===== config.mk =====
export PLATFORM = ihp-sg13g2
export DESIGN_NAME = inst_encoder_flat
export DESIGN_NICKNAME = d
export VERILOG_FILES = /design/src/rtl/enc_pkg.sv /design/src/rtl/inst_encoder_if.sv /design/src/rtl/enc_fifo.sv /design/src/rtl/inst_encoder.sv /design/src/flat_wrapper.sv
export SDC_FILE = /design/constraint.sdc
export NUM_CORES = 1
export LEC_CHECK = 0
export BUFFER_PORTS_ARGS = -buffer_cell sg13g2_buf_4
export CAP_MARGIN = 10
export CORE_MARGIN = 20
export CORE_UTILIZATION = 40
export CTS_BUF_LIST = sg13g2_buf_8 sg13g2_buf_16
export CTS_CLUSTER_DIAMETER = 30
export DETAILED_ROUTE_END_ITERATION = 6
export PLACE_DENSITY = 0.69
export SLEW_MARGIN = 10
export SYNTH_ARGS = -nofsm -noshare
export SYNTH_HDL_FRONTEND = slang
export SYNTH_SLANG_ARGS = --single-unit

===== constraint.sdc =====
create_clock -name clk -period 4 [get_ports clk]
set_input_delay 0 -clock clk [delete_from_list [all_inputs] [get_ports clk]]
set_output_delay 0 -clock clk [all_outputs]
set_load 0.01 [all_outputs]

===== src/rtl/enc_pkg.sv =====
// rtl/enc_pkg.sv - instruction formats, opcodes and immediate limits shared by the encoder
package enc_pkg;

    typedef enum logic [2:0] {
        FMT_I_LOAD  = 3'd0,
        FMT_I_ALU   = 3'd1,
        FMT_SHIFT   = 3'd2,
        FMT_S       = 3'd3,
        FMT_B       = 3'd4,
        FMT_JALR    = 3'd5,
        FMT_MEMCOPY = 3'd6,
        FMT_ILLEGAL = 3'd7
    } fmt_e;

    localparam logic [6:0] OP_I_LOAD  = 7'b0000011;
    localparam logic [6:0] OP_I_ALU   = 7'b0010011;
    localparam logic [6:0] OP_SHIFT   = 7'b0010011;
    localparam logic [6:0] OP_S       = 7'b0100011;
    localparam logic [6:0] OP_B       = 7'b1100011;
    localparam logic [6:0] OP_JALR    = 7'b1100111;
    localparam logic [6:0] OP_MEMCOPY = 7'b1111111;

    localparam int IMM12_MIN = -2048;
    localparam int IMM12_MAX = 2047;
    localparam int SHAMT_MIN = 0;
    localparam int SHAMT_MAX = 31;
    localparam int IMMB_MIN  = -4096;
    localparam int IMMB_MAX  = 4094;

    function automatic logic [6:0] opcode_of(input fmt_e f);
        case (f)
            FMT_I_LOAD:  return OP_I_LOAD;
            FMT_I_ALU:   return OP_I_ALU;
            FMT_SHIFT:   return OP_SHIFT;
            FMT_S:       return OP_S;
            FMT_B:       return OP_B;
            FMT_JALR:    return OP_JALR;
            FMT_MEMCOPY: return OP_MEMCOPY;
            default:     return 7'b0000000;
        endcase
    endfunction

    function automatic logic in_range(input int v, input int lo, input int hi);
        return (v >= lo) && (v <= hi);
    endfunction

endpackage


===== src/rtl/inst_encoder_if.sv =====
// rtl/inst_encoder_if.sv - field-bundle input and encoded-word output handshakes
interface inst_encoder_if;
    logic        in_valid;
    logic        in_ready;
    logic [2:0]  fmt;
    logic [2:0]  funct3;
    logic [6:0]  funct7;
    logic [4:0]  rd;
    logic [4:0]  rs1;
    logic [4:0]  rs2;
    logic [31:0] imm;
    logic        out_valid;
    logic        out_ready;
    logic [31:0] inst_code;
    logic [31:0] out_addr;
    logic        out_err;
    logic [7:0]  err_count;

    modport slave (
        input  in_valid, fmt, funct3, funct7, rd, rs1, rs2, imm, out_ready,
        output in_ready, out_valid, inst_code, out_addr, out_err, err_count
    );

    modport master (
        output in_valid, fmt, funct3, funct7, rd, rs1, rs2, imm, out_ready,
        input  in_ready, out_valid, inst_code, out_addr, out_err, err_count
    );
endinterface


===== src/rtl/enc_fifo.sv =====
// rtl/enc_fifo.sv - output word buffer; reads as zero while empty
module enc_fifo #(
    parameter int DEPTH = 2,
    parameter int WIDTH = 33
) (
    input  logic             clk,
    input  logic             rst_n,
    input  logic             wr_en,
    input  logic [WIDTH-1:0] wdata,
    output logic             full,
    input  logic             rd_en,
    output logic [WIDTH-1:0] rdata,
    output logic             empty
);
    localparam int AW = $clog2(DEPTH);

    logic [WIDTH-1:0] mem [DEPTH];
    logic [AW:0]      wr_ptr;
    logic [AW:0]      rd_ptr;

    // Extra pointer bit distinguishes full from empty when the indices match.
    assign empty = (wr_ptr == rd_ptr);
    assign full  = (wr_ptr[AW] != rd_ptr[AW]) && (wr_ptr[AW-1:0] == rd_ptr[AW-1:0]);
    assign rdata = empty ? '0 : mem[rd_ptr[AW-1:0]];

    always_ff @(posedge clk or negedge rst_n) begin
        if (!rst_n) begin
            wr_ptr <= '0;
            rd_ptr <= '0;
        end else begin
            if (wr_en && !full)
                wr_ptr <= wr_ptr + 1'b1;
            if (rd_en && !empty)
                rd_ptr <= rd_ptr + 1'b1;
        end
    end

    always_ff @(posedge clk) begin
        if (wr_en && !full)
            mem[wr_ptr[AW-1:0]] <= wdata;
    end
endmodule


===== src/rtl/inst_encoder.sv =====
// rtl/inst_encoder.sv - packs instruction fields into 32-bit words with range flagging and addressing
module inst_encoder
    import enc_pkg::*;
#(
    parameter logic [31:0] BASE_ADDR = 32'h0,
    parameter int          DEPTH     = 2
) (
    input logic           clk,
    input logic           rst_n,
    inst_encoder_if.slave bus
);
    fmt_e        fmt_q;
    int          simm;
    logic        ok;
    logic [12:0] immv;
    logic [6:0]  op;
    logic [31:0] enc_word;
    logic        enc_err;
    logic        wr_en;
    logic        rd_en;
    logic        full;
    logic        empty;
    logic [32:0] rdata;
    logic [31:0] addr_q;
    logic [7:0]  err_q;

    always_comb begin
        fmt_q    = fmt_e'(bus.fmt);
        simm     = $signed(bus.imm);
        op       = opcode_of(fmt_q);
        ok       = 1'b0;
        enc_word = '0;
        case (fmt_q)
            FMT_I_LOAD, FMT_I_ALU, FMT_JALR, FMT_S, FMT_MEMCOPY:
                ok = in_range(simm, IMM12_MIN, IMM12_MAX);
            FMT_SHIFT: ok = in_range(simm, SHAMT_MIN, SHAMT_MAX);
            FMT_B:     ok = in_range(simm, IMMB_MIN, IMMB_MAX) && !bus.imm[0];
            default:   ok = 1'b0;
        endcase
        // Out-of-range words keep their register fields; only the immediate is dropped.
        immv = ok ? bus.imm[12:0] : 13'd0;
        case (fmt_q)
            FMT_I_LOAD, FMT_I_ALU, FMT_JALR:
                enc_word = {immv[11:0], bus.rs1, bus.funct3, bus.rd, op};
            FMT_SHIFT:
                enc_word = {bus.funct7, immv[4:0], bus.rs1, bus.funct3, bus.rd, op};
            FMT_S, FMT_MEMCOPY:
                enc_word = {immv[11:5], bus.rs2, bus.rs1, bus.funct3, immv[4:0], op};
            FMT_B:
                enc_word = {immv[12], immv[10:5], bus.rs2, bus.rs1, bus.funct3,
                            immv[4:1], immv[11], op};
            default:
                enc_word = '0;
        endcase
        enc_err = !ok;
    end

    assign wr_en = bus.in_valid && !full;
    assign rd_en = bus.out_ready && !empty;

    enc_fifo #(
        .DEPTH (DEPTH),
        .WIDTH (33)
    ) u_fifo (
        .clk   (clk),
        .rst_n (rst_n),
        .wr_en (wr_en),
        .wdata ({enc_err, enc_word}),
        .full  (full),
        .rd_en (rd_en),
        .rdata (rdata),
        .empty (empty)
    );

    always_ff @(posedge clk or negedge rst_n) begin
        if (!rst_n) begin
            addr_q <= BASE_ADDR;
            err_q  <= '0;
        end else begin
            if (rd_en)
                addr_q <= addr_q + 32'd4;
            if (wr_en && enc_err && (err_q != 8'hFF))
                err_q <= err_q + 8'd1;
        end
    end

    assign bus.in_ready  = !full;
    assign bus.out_valid = !empty;
    assign bus.inst_code = rdata[31:0];
    assign bus.out_err   = rdata[32];
    assign bus.out_addr  = addr_q;
    assign bus.err_count = err_q;
endmodule


===== src/flat_wrapper.sv =====
// flat-port wrapper written by rule: the top's interface ports become plain ports
module inst_encoder_flat import enc_pkg::*;
#(
    parameter logic [31:0] BASE_ADDR = 32'h0,
    parameter int          DEPTH     = 2
)
  (clk, rst_n, bus_in_valid, bus_fmt, bus_funct3, bus_funct7, bus_rd, bus_rs1, bus_rs2, bus_imm, bus_out_ready, bus_in_ready, bus_out_valid, bus_inst_code, bus_out_addr, bus_out_err, bus_err_count);
  inst_encoder_if bus_i ();
  input logic clk;
  input logic rst_n;
  input wire logic [$bits(bus_i.in_valid)-1:0] bus_in_valid;
  input wire logic [$bits(bus_i.fmt)-1:0] bus_fmt;
  input wire logic [$bits(bus_i.funct3)-1:0] bus_funct3;
  input wire logic [$bits(bus_i.funct7)-1:0] bus_funct7;
  input wire logic [$bits(bus_i.rd)-1:0] bus_rd;
  input wire logic [$bits(bus_i.rs1)-1:0] bus_rs1;
  input wire logic [$bits(bus_i.rs2)-1:0] bus_rs2;
  input wire logic [$bits(bus_i.imm)-1:0] bus_imm;
  input wire logic [$bits(bus_i.out_ready)-1:0] bus_out_ready;
  output wire logic [$bits(bus_i.in_ready)-1:0] bus_in_ready;
  output wire logic [$bits(bus_i.out_valid)-1:0] bus_out_valid;
  output wire logic [$bits(bus_i.inst_code)-1:0] bus_inst_code;
  output wire logic [$bits(bus_i.out_addr)-1:0] bus_out_addr;
  output wire logic [$bits(bus_i.out_err)-1:0] bus_out_err;
  output wire logic [$bits(bus_i.err_count)-1:0] bus_err_count;
  assign bus_i.in_valid = bus_in_valid;
  assign bus_i.fmt = bus_fmt;
  assign bus_i.funct3 = bus_funct3;
  assign bus_i.funct7 = bus_funct7;
  assign bus_i.rd = bus_rd;
  assign bus_i.rs1 = bus_rs1;
  assign bus_i.rs2 = bus_rs2;
  assign bus_i.imm = bus_imm;
  assign bus_i.out_ready = bus_out_ready;
  assign bus_in_ready = bus_i.in_ready;
  assign bus_out_valid = bus_i.out_valid;
  assign bus_inst_code = bus_i.inst_code;
  assign bus_out_addr = bus_i.out_addr;
  assign bus_out_err = bus_i.out_err;
  assign bus_err_count = bus_i.err_count;
  inst_encoder #(.BASE_ADDR(BASE_ADDR), .DEPTH(DEPTH)) u_core (.clk(clk), .rst_n(rst_n), .bus(bus_i));
endmodule

* After elaboration in Yosys (flattened, before gate mapping)
Memories as Yosys holds them, arrays and structs flattened.
Cells that the tools add are included.
W data, S select, Z words.
** Word-level totals
- Bits in registers :: 44
- Memory bits (writable) :: 66
- Input bits :: 64
- Output and inout bits :: 75
- Memories kept :: 1
** Cells by class
- Add/sub/neg operators :: 4
- Order comparisons :: 6
- Eq/ne operators :: 10
- Mux-type cells :: 7
- Reduce and logical (&&, ||, !) cells :: 20
** Memory list
- u_core.u_fifo.mem :: words 2, bits a word 33, read ports 1, clocked after Yosys merged registers in 0, wr ports 1, RTL line enc_fifo.sv:17 : logic [WIDTH-1:0] mem [DEPTH];
** Operator list (count)
- $pmux W32 S4 :: 1
- $pmux W7 S6 :: 1
- $mux W33 :: 1
- $add A32 B3 Y32 const B :: 1
- $ge A32 B1 Y1 const B :: 1
- $ge A32 B12 Y1 const B :: 1
- $ge A32 B13 Y1 const B :: 1
- $le A32 B12 Y1 const B :: 1
- $le A32 B13 Y1 const B :: 1
- $le A32 B6 Y1 const B :: 1
- $mux W13 :: 1
- $logic_and A1 B1 Y1 :: 11
- $eq A3 B3 Y1 const B :: 3
- $add A8 B1 Y8 const B :: 1
- $ne A8 B8 Y1 const B :: 1
- $eq A3 B2 Y1 const B :: 2
- $reduce_or A5 Y1 :: 1
- $add A2 B1 Y2 const B :: 2
- $logic_not A1 Y1 :: 4
- $reduce_or A2 Y1 :: 2
- $eq A3 B1 Y1 const B :: 1
- $logic_not A3 Y1 :: 1
- $pmux W1 S3 :: 1
- $reduce_or A3 Y1 :: 1
- other kinds (4) :: 5

* Logic depth before layout (Yosys ltp)
Gate-level depths: netlist of run 1.
- Depth after elaboration :: 7
- Mapped depth :: 9
- Mapped depth without buffers :: 6

* By module
A second synthesis of run 1 with hierarchy kept.
** Unflattened totals
- Cells, all modules :: 624
- Area total of the unflattened synthesis :: 11000.4 um^2
** Modules (own cells, without submodules)
- enc_fifo :: instances 1, cells an instance 279, area an instance 5962.1 um^2, sequential area each 3429.2 um^2
- inst_encoder :: instances 1, cells an instance 345, area an instance 5038.3 um^2, sequential area each 1861.6 um^2

* Least setup slack after synthesis of run 1
OpenSTA, ideal clock, no wires.
- Kind :: flip-flop to flip-flop
- Start :: reg u_core.u_fifo.rd_ptr[1]
- End :: reg u_core.addr_q[18], in the netlist u_core.bus.out_addr[18]
- Data arrival time :: 1.171 ns
- Required time :: 3.877 ns
- Path slack :: 2.706 ns
- Stages on the path, launching flop included :: 9
- Path buffers :: 2
- Period minus slack after synthesis :: 1.294 ns
- Cells stage by stage :: dfrbpq_1 xor2_1 nor2_1 buf_4 nor3_2 and4_1 buf_2 nand3_1 xnor2_1
** On the way
- Longest elaborated chain between the ends :: 3
** RTL lines
- from (decl) :: RTL line enc_fifo.sv:19 : logic [AW:0] rd_ptr;
- from (signal assigned) :: RTL line enc_fifo.sv:34 : rd_ptr <= rd_ptr + 1'b1;
- $eq A2 B2 Y1 :: RTL line enc_fifo.sv:22 : assign empty = (wr_ptr == rd_ptr);
- $logic_not A1 Y1 :: RTL line inst_encoder.sv:59 : assign rd_en = bus.out_ready && !empty;
- $logic_and A1 B1 Y1 :: RTL line inst_encoder.sv:59
- to (signal assigned) :: RTL line inst_encoder.sv:81 : addr_q <= addr_q + 32'd4;
- to (decl) :: RTL line inst_encoder.sv:24 : logic [31:0] addr_q;
Every way passes these cells.
A chain may end at the register's enable or synchronous reset.

* Final worst setup path of run 1
- Start :: reg u_core.u_fifo.rd_ptr[1]
- End :: mem u_core.u_fifo.mem[1][20]
** On the way
- Longest elaborated chain between the ends :: 7
** RTL lines
- $ne A1 B1 Y1 * :: RTL line enc_fifo.sv:23 : assign full = (wr_ptr[AW] != rd_ptr[AW]) && (wr_ptr[AW-1:0] == rd_ptr[AW-1:0]);
- $logic_and A1 B1 Y1 * :: RTL line enc_fifo.sv:23
- $logic_not A1 Y1 * :: RTL line enc_fifo.sv:39, inst_encoder.sv:58
- $logic_and A1 B1 Y1 :: RTL line inst_encoder.sv:58 : assign wr_en = bus.in_valid && !full;
- $logic_and A1 B1 Y1 * :: RTL line enc_fifo.sv:39 : if (wr_en && !full)
- $mux W1 * :: RTL line enc_fifo.sv:39
- $mux W1 (implied by the code) * :: RTL line enc_fifo.sv:40 : mem[wr_ptr[AW-1:0]] <= wdata;
- to (decl) :: RTL line enc_fifo.sv:17
Every way passes the cells marked *; elsewhere a longest branch is shown, timed or not.

==> results.toml, run 1 <==
[cts]
clkLatencyLatePin_ns = 0.30
cts_tree = "done"
clock_transition_time_at_the_flip_flop_clock_pins_of_the_worst_setup_and_hold_paths_ns = 0.03
cts.sink_count = 106
number_of_post_cts_setup_repair_buffers = 0
clock_tree.root_cell = "buf_8"
ctsLongestPathBuffers = 2
cts.htree.levels = 4
cts.hold.buffers_added = 48
tritoncts.num_buffers = 17
cts_resized = 0

[critical_path]
timing.critical_path.buf_inv = 5
path_max_fanout = 8
regToRegStartpoint = "u_core.u_fifo.rd_ptr[1]"
startpoint_type = "register"
crit_path_arrival_time_ns = 2.24
worst-endpoint-required_ns = 4.18
depth_of_the_worst_register_to_register_path = 10
worst-path-stages = 10
critical_path.top_delay_family = "buffers and inverters"
critPathLaunch = "u_core.u_fifo.rd_ptr[1]"
worstPathCellList = "xor2_1 -> a21oi_2 -> nand2_1 -> buf_1 -> buf_1 -> buf_1 -> buf_1 -> a21oi_1 -> a22oi_1 -> dlygate4sd3_1"
r2r_end = "u_core.u_fifo.mem[1][20]"
critical_path.endpoint = "u_core.u_fifo.mem[1][20]"
timing.critical_path.to_type = "register"
reg_to_reg_setup_timing_slack_ns = 1.94
cp_slowest_stage_delay_ns = 0.38
critPathMostFrequentCell = "buf_1"
timing.setup.critical_path_class = "reg -> reg"
critical_path.slowest_cell = "dlygate4sd3_1"

[routing]
first_pass_iters = 4
avgViaCountPerCell = 5.59
wl_mm = 21.7
detailroute.via_count = 4818
routed_wire_length_per_instance_um = 25.2
metal4RoutedLength_um = 417
drt_iter0_drc = 213
drt.antenna.violating_nets = 0
wirelength_metal2_mm = 11.5
post_detailed_route_drc_marker_count = 0
routed.top_layer = "Metal4"
metal3WireLength_mm = 9.85

[sta]
min_period_over_period = 0.516
worst-slew-pin-transition_ns = 0.390
final.setup.tns_ns = 0
period_needed_ns = 2.06
grt_setup_unrepaired = "no"
max-slew-margin-rel = 0.844
timing.final.hold_violations = 0
timing.clock.skew_ns = 0.0143
report.final.slew_viol_count = 0
drv_fanout = 1
fmax_mhz = 485
setup_violations = 0

[cells_and_area]
antenna-diode-count = 0
leading_cell_type_in_the_layout_fill_and_taps_excluded = "buf_4"
final_cell_mix = "136 x buf_4, 106 x dfrbpq_1, 73 x nand2_1"
finalNetCount = 922
stdcell_count = 862
nFillCells = 1197
stdcell_area_um2 = 13900
area.growth.synth_to_final_pct = 40.1
layout-drive-gt1-share = 0.182

[power]
power.share.switching = 0.265
seq_power_share = 0.458
vdd_ir_drop_max_mv = 4.76
p_comb_frac = 0.341
p_int_mw = 3.32
totalPowerFinal_mw = 4.51
power_density_nw_per_um2 = 325
power_switching_mw = 1.20
p_leak_nw = 733
clkPwrFrac = 0.201

[die]
fp.dieArea_um2 = 38900
fp-row-count = 40
floorplan.initialDensity = 0.417
die_h_um = 197
floorplan.die.width_um = 197
tapCellCount = 0
ioPinCount = 139
design.core.area_um2 = 23700

[placement]
post-place-cells = 791
io_buffer_count = 136
gp_routability_congestion = 0.622
detailed_place_hpwl_mm = 17.3
detailed_place.area_um2 = 12300

[yosys]
ys_seq_elements = 106
synth_simple_gate_area_share = 0.194
dominantRegCellSynth = "dfrbpq_1"
synth_cell_type_count = 32
synth_cells = 590
synth-seq-area-share = 0.525
synth_compound_gate_area_share = 0.124
synth_area_per_cell_um2 = 16.8
synth_comb_area_leader = "simple AND/OR/NAND/NOR gates"
synthMuxAreaShare = 0.0403
synth_cell_area_um2 = 9900
synthesized_area_fraction_occupied_by_xor_and_xnor_cells = 0.0645
ys.warnings.count = 1

[global_route]
grt.total_usage = 0.0752
pin_count_of_the_biggest_net_entering_global_routing = 17
via_count_of_the_first_global_routing_pass = 4968
grt_remaining_overflow = 0
wire_length_of_the_first_global_routing_pass_mm = 33.7
antenna_found_initial = 0

[run_status]
violated_checks = "fanout limit"
outcome = "finished, violations left"

[flow_run]
drv.max_cap_violation_count = 0

[hold_path]
hold_class = "in -> reg"
[per-layer routing]
layer / up-vias / global-route usage
Metal1: 2554 / -
Metal2: 2179 / 0.185
Metal3: 85 / 0.122
Metal4: 0 / 0.000685
Metal5: - / 0
[cells in the mapped netlist (2+ instances only)]
cell type | n | area [um^2]
dfrbpq_1 | 106 | 5190
and3_1 | 3 | 38.1
mux2_1 | 22 | 399
nand3_1 | 13 | 118
xnor2_1 | 32 | 464
buf_4 | 3 | 43.5
xor2_1 | 12 | 174
nor2_1 | 41 | 298
a21oi_1 | 42 | 381
nor3_1 | 5 | 45.4
a21o_1 | 14 | 178
nand4_1 | 18 | 196
buf_2 | 10 | 90.7
a22oi_1 | 21 | 228
buf_1 | 30 | 218
and2_1 | 10 | 90.7
nand2_1 | 73 | 530
nand2b_1 | 5 | 45.4
nor3_2 | 2 | 32.7
nand3b_1 | 9 | 114
and4_1 | 2 | 29.0
nor2b_1 | 29 | 263
nor4_1 | 8 | 87.1
inv_1 | 28 | 152
o21ai_1 | 45 | 408
[metrics by stage]
stage / worst slack (ns) / utilization / hold slack [ns]
after CTS: 1.94 / 0.584 / 0.0244
after floorplan: 2.71 / - / 0.0970
after global routing: 1.71 / 0.584 / 0.0297
after detailed placement: 2.33 / 0.518 / 0.193
final: 1.94 / 0.584 / 0.0323
after global placement: 2.40 / 0.518 / 0.192
[state kept, by name, indices dropped and copies added, names as in the netlist]
name	count
u_core.u_fifo.rd_ptr	2
u_core.bus.out_addr	30
u_core.bus.err_count	8
u_core.u_fifo.mem	64
u_core.u_fifo.wr_ptr	2
[worst min-delay path: cells and delay by family]
family                 cells  cell delay [ns]
AO/OA/AOI/OAI              1             0.12
multiplexers               1             0.11
buffers and inverters      1             0.06
[power groups by stage]
stage | Sequential [mW] | Combinational (mW) | Clock, mW
6_report | 2.07 | 1.54 | 0.907
5_1_grt | 2.10 | 1.70 | 0.965
4_1_cts | 2.07 | 1.56 | 0.923
3_5_place_dp | 2.08 | 1.47 | 0
3_3_place_gp | 2.07 | 1.44 | 0
2_1_floorplan | 2.04 | 0.804 | 0
[area by class of cell]
type / instances / area (um^2) / area share
multi-input cells: 411 / 4180 / 0.302
clock inverters: 6 / 32.7 / 0.00236
repair buffers: 228 / 3080 / 0.222
clock buffers: 17 / 749 / 0.0540
inverters: 28 / 152 / 0.0110
tie cells: 66 / 479 / 0.0345
flip-flops and latches: 106 / 5190 / 0.374
[how the worst min path moves through the flow]
stage                       start                  endpoint  slack, ns  depth (start not counted)
floorplan                   rst_n   u_core.bus.err_count[0]        0.1                          0
global placement    bus_funct3[1]  u_core.u_fifo.mem[1][13]       0.19                          3
detailed placement     bus_rs1[4]  u_core.u_fifo.mem[0][19]       0.19                          3
CTS                 bus_funct7[6]  u_core.u_fifo.mem[0][31]       0.02                          3
global route        bus_funct7[6]  u_core.u_fifo.mem[0][31]       0.03                          3
finish              bus_funct7[6]  u_core.u_fifo.mem[0][31]       0.03                          3
[logic make-up (layout without fill, tap and decap cells)]
kind of cell	count (synthesis)	count (layout)
and+or+nand+nor	221	221
AOI/OAI and AO/OA	124	124
DFF	106	106
buffers and inverters	71	279
xor gates and xnor gates	44	44
muxes	22	22
other	2	66
(Power assumes the default switching activity.)
==> run 2, diff against run 1 <==
Clock period 4 ns to 2.15 ns, I/O delays scaled along.
==> results.toml, run 2 (same netlist as run 1, synthesis figures left out) <==
[run_status]
outcome = "finished, violations left"
violated_checks = "fanout limit"

[cells_and_area]
final_cell_mix = "137 x buf_4, 106 x dfrbpq_1, 73 x nand2_1"
finalNetCount = 926
antenna-diode-count = 0
leading_cell_type_in_the_layout_fill_and_taps_excluded = "buf_4"
layout-drive-gt1-share = 0.188
largest_register_ff_count = 64
stdcell_area_um2 = 13900
area.growth.synth_to_final_pct = 40.7

[routing]
first_pass_iters = 4
detailroute.via_count = 4756
wl_mm = 21.8
drt.antenna.violating_nets = 0
avgViaCountPerCell = 5.49
routed_wire_length_per_instance_um = 25.1
drt_iter0_drc = 186
post_detailed_route_drc_marker_count = 0

[cts]
number_of_post_cts_setup_repair_buffers = 0
cts_resized = 0
clkLatencyLatePin_ns = 0.30
cts_tree = "done"
tritoncts.num_buffers = 17
cts.hold.buffers_added = 48
cts.htree.levels = 4
cts.sink_count = 106
ctsLongestPathBuffers = 2
clock_tree.root_cell = "buf_8"
clock_transition_time_at_the_flip_flop_clock_pins_of_the_worst_setup_and_hold_paths_ns = 0.03

[sta]
period_needed_ns = 1.90
timing.clock.skew_ns = 0.00697
worst-slew-pin-transition_ns = 0.380
grt_setup_unrepaired = "no"
final.setup.tns_ns = 0
setup_violations = 0
min_period_over_period = 0.884
hold_slack_ns = 0.0293
drv_fanout = 1
max-slew-margin-rel = 0.848
report.final.slew_viol_count = 0
fmax_mhz = 526
timing.final.hold_violations = 0

[die]
fp.dieArea_um2 = 38900
ioPinCount = 139
tapCellCount = 0
fp-row-count = 40
die_h_um = 197
floorplan.initialDensity = 0.417
design.core.area_um2 = 23700
floorplan.die.width_um = 197

[placement]
gp_routability_congestion = 0.624
detailed_place_hpwl_mm = 17.3
io_buffer_count = 136
detailed_place.area_um2 = 12400

[critical_path]
crit_path_arrival_time_ns = 2.08
timing.setup.critical_path_class = "reg -> reg"
path_max_fanout = 8
startpoint_type = "register"
timing.critical_path.to_type = "register"
worst-endpoint-required_ns = 2.33

[hold_path]
hold_class = "in -> reg"

[global_route]
grt_remaining_overflow = 0
wire_length_of_the_first_global_routing_pass_mm = 34.5
grt.total_usage = 0.0766
antenna_found_initial = 0
via_count_of_the_first_global_routing_pass = 5100
pin_count_of_the_biggest_net_entering_global_routing = 17

[power]
vdd_ir_drop_max_mv = 15.3
totalPowerFinal_mw = 8.42
p_leak_nw = 721
power_density_nw_per_um2 = 605

[flow_run]
drv.max_cap_violation_count = 0
-- run 2: cell types whose count changed in the layout (fill, tap and decap cells not counted) --
cell | previous run | this run
buf_1 | 44 | 42
buf_2 | 0 | 4
buf_4 | 136 | 137
buf_8 | 1 | 2
-- run 2: worst paths after layout --
| check | slack [ns] | from | depth (start not counted) | endpoint |
|---|---|---|---|---|
| setup / recovery | 0.25 | u_core.u_fifo.rd_ptr[0] | 9 | u_core.u_fifo.mem[0][30] |
| setup reg to reg | 0.25 | u_core.u_fifo.rd_ptr[0] | 9 | u_core.u_fifo.mem[0][30] |
| max in group asynchronous | 1.24 | rst_n | 5 | u_core.u_fifo.rd_ptr[0] |
| min in group asynchronous | 0.29 | rst_n | 2 | u_core.bus.out_addr[11] |
| hold reg to reg | 0.28 | u_core.u_fifo.mem[0][18] | 2 | u_core.u_fifo.mem[0][18] |
| hold / removal | 0.03 | bus_rd[0] | 4 | u_core.u_fifo.mem[0][7] |
-- run 2: routing by layer --
layer,vias up,track usage,wire [um]
Metal2,2139,0.188,11500
Metal4,0,0,205
Metal1,2565,-,-
Metal3,52,0.125,10100
Metal5,-,0,0
-- run 2: metrics by stage --
step,utilization,std cells,setup WS (ns)
floorplan,-,654,0.856
global placement,0.521,795,0.631
detailed placement,0.521,795,0.554
CTS,0.587,866,0.244
global route,0.587,866,0.0881
finish,0.587,866,0.250
-- run 2: final cells by class --
cell class / count / area, um^2
Inverter: 28 / 152
Fill cell: 1252 / 9810
Multi-Input combinational cell: 411 / 4180
Clock buffer: 17 / 749
Tie cell: 66 / 479
Sequential cell: 106 / 5190
Clock inverter: 6 / 32.7
Timing Repair Buffer: 232 / 3140
-- run 2: worst max-delay path, stage by stage, from the launching register on --
cell and delay, ns:
dfrbpq_1 0.27, xnor2_1 0.14, a21oi_2 0.17, nand2b_1 0.27, buf_4 0.17, buf_1 0.15
nand2_1 0.07, o21ai_1 0.05, a21o_1 0.12, dlygate4sd3_1 0.38
-- run 2: report_power, final --
part / internal (mW) / total [mW] / switching, mW
logic: 1.50 / 2.88 / 1.39
registers: 3.59 / 3.85 / 0.258
clock network: 1.12 / 1.69 / 0.572
total: 6.20 / 8.42 / 2.22
==> run 3, diff against run 2 <==
Clock period 2.15 ns to 2.2 ns, I/O delays scaled along.
==> results.toml, run 3 (same netlist as run 1, synthesis figures left out) <==
[routing]
routed_wire_length_per_instance_um = 25.0
metal4RoutedLength_um = 325
metal3WireLength_mm = 9.95
drt_iter0_drc = 233
wirelength_metal2_mm = 11.4
detailroute.via_count = 4777
drt.antenna.violating_nets = 0
avgViaCountPerCell = 5.50
post_detailed_route_drc_marker_count = 0
wl_mm = 21.7
first_pass_iters = 6

[power]
vdd_ir_drop_max_mv = 10.7
seq_power_share = 0.455
power_density_nw_per_um2 = 592
power.share.switching = 0.265
p_leak_nw = 725
clkPwrFrac = 0.200
p_int_mw = 6.06
p_comb_frac = 0.344
power_switching_mw = 2.18

[global_route]
antenna_found_initial = 0
grt_remaining_overflow = 0
grt.total_usage = 0.0746
wire_length_of_the_first_global_routing_pass_mm = 33.5
pin_count_of_the_biggest_net_entering_global_routing = 17
via_count_of_the_first_global_routing_pass = 5007

[die]
fp-row-count = 40
fp.dieArea_um2 = 38900
floorplan.die.width_um = 197
die_h_um = 197
ioPinCount = 139
design.core.area_um2 = 23700
tapCellCount = 0
floorplan.initialDensity = 0.417

[sta]
worst-slew-pin-transition_ns = 0.403
drv_fanout = 1
fmax_mhz = 521
timing.clock.skew_ns = 0.00544
period_needed_ns = 1.92
postLayoutSetupSlackWorst_ns = 0.281
timing.final.hold_violations = 0
hold_slack_ns = 0.0308
min_period_over_period = 0.872
max-slew-margin-rel = 0.839
setup_violations = 0
final.setup.tns_ns = 0
report.final.slew_viol_count = 0
grt_setup_unrepaired = "no"

[cells_and_area]
nFillCells = 1243
stdcell_area_um2 = 13900
finalNetCount = 928
layout.core_utilization = 0.587
leading_cell_type_in_the_layout_fill_and_taps_excluded = "buf_4"
final_cell_mix = "137 x buf_4, 106 x dfrbpq_1, 73 x nand2_1"
area.growth.synth_to_final_pct = 40.7
antenna-diode-count = 0
largest_register_ff_count = 64
layout-drive-gt1-share = 0.184

[critical_path]
timing.critical_path.to_type = "register"
crit_path_arrival_time_ns = 2.10
startpoint_type = "register"
cp_slowest_stage_delay_ns = 0.40
timing.critical_path.buf_inv = 4
critical_path.top_delay_family = "buffers and inverters"
reg_to_reg_setup_timing_slack_ns = 0.28
worstPathCellList = "xnor2_1 -> a21oi_2 -> nand2b_1 -> buf_1 -> buf_1 -> buf_1 -> a21oi_1 -> a22oi_1 -> dlygate4sd3_1"
path_max_fanout = 7
worst-endpoint-required_ns = 2.38
timing.setup.critical_path_class = "reg -> reg"
critPathMostFrequentCell = "buf_1"
critical_path.slowest_cell = "dlygate4sd3_1"

[placement]
detailed_place.area_um2 = 12400
detailed_place_hpwl_mm = 17.1
io_buffer_count = 136
placement.setup.worst_slack_ns = 0.593
gp_routability_congestion = 0.615

[cts]
cts_resized = 0
clock_tree.root_cell = "buf_8"
clkLatencyLatePin_ns = 0.30
ctsLongestPathBuffers = 2
cts.htree.levels = 4
tritoncts.num_buffers = 17
cts.sink_count = 106
clock_transition_time_at_the_flip_flop_clock_pins_of_the_worst_setup_and_hold_paths_ns = 0.03
cts_tree = "done"

[run_status]
outcome = "finished, violations left"
violated_checks = "fanout limit"

[flow_run]
drv.max_cap_violation_count = 0

[hold_path]
hold_class = "in -> reg"
[run 3: worst min-delay path, cell delays in order]
cell,delay [ns]
buf_4,0.06
a21o_1,0.12
mux2_1,0.11
[run 3: metal layers]
layer,GRT usage,part of all wire
Metal2,0.181,0.53
Metal3,0.123,0.46
Metal4,0,0.015
Metal5,0,0
[run 3: final timing paths]
kind                                         start                  endpoint  cells past startpoint
setup / recovery           u_core.u_fifo.rd_ptr[0]  u_core.u_fifo.mem[0][21]                      9
hold / removal                       bus_funct7[6]  u_core.u_fifo.mem[1][31]                      3
setup reg to reg           u_core.u_fifo.rd_ptr[0]  u_core.u_fifo.mem[0][21]                      9
hold reg to reg            u_core.bus.out_addr[31]   u_core.bus.out_addr[31]                      1
max in group asynchronous                    rst_n   u_core.bus.err_count[6]                      4
min in group asynchronous                    rst_n   u_core.bus.out_addr[21]                      2
[run 3: layout make-up]
type                    instances  area [um^2]  share of cell area
multi-input cells             411         4180               0.301
clock buffers                  17          749              0.0538
repair buffers                234         3130               0.225
inverters                      28          152              0.0109
clock inverters                 6         32.7             0.00235
flip-flops and latches        106         5190               0.373
tie cells                      66          479              0.0344
[run 3: metrics by stage]
stage               power, mW  std cells
finish                   8.24        868
global route             8.69        868
CTS                      8.30        868
detailed placement       6.47        797
global placement         6.41        797
floorplan                5.17        654
[run 3: power groups by stage]
| stage | clock network (mW) | registers, mW | logic (mW) |
|---|---|---|---|
| CTS | 1.68 | 3.75 | 2.86 |
| detailed placement | 0 | 3.78 | 2.70 |
| finish | 1.65 | 3.75 | 2.84 |
| global placement | 0 | 3.76 | 2.65 |
| global route | 1.76 | 3.80 | 3.14 |
| floorplan | 0 | 3.71 | 1.46 |
[run 3: what timing repair did]
item,4_1_cts,5_1_grt
hold endpoints to repair,52,0
setup buffers,0,0
hold buffers,48,0
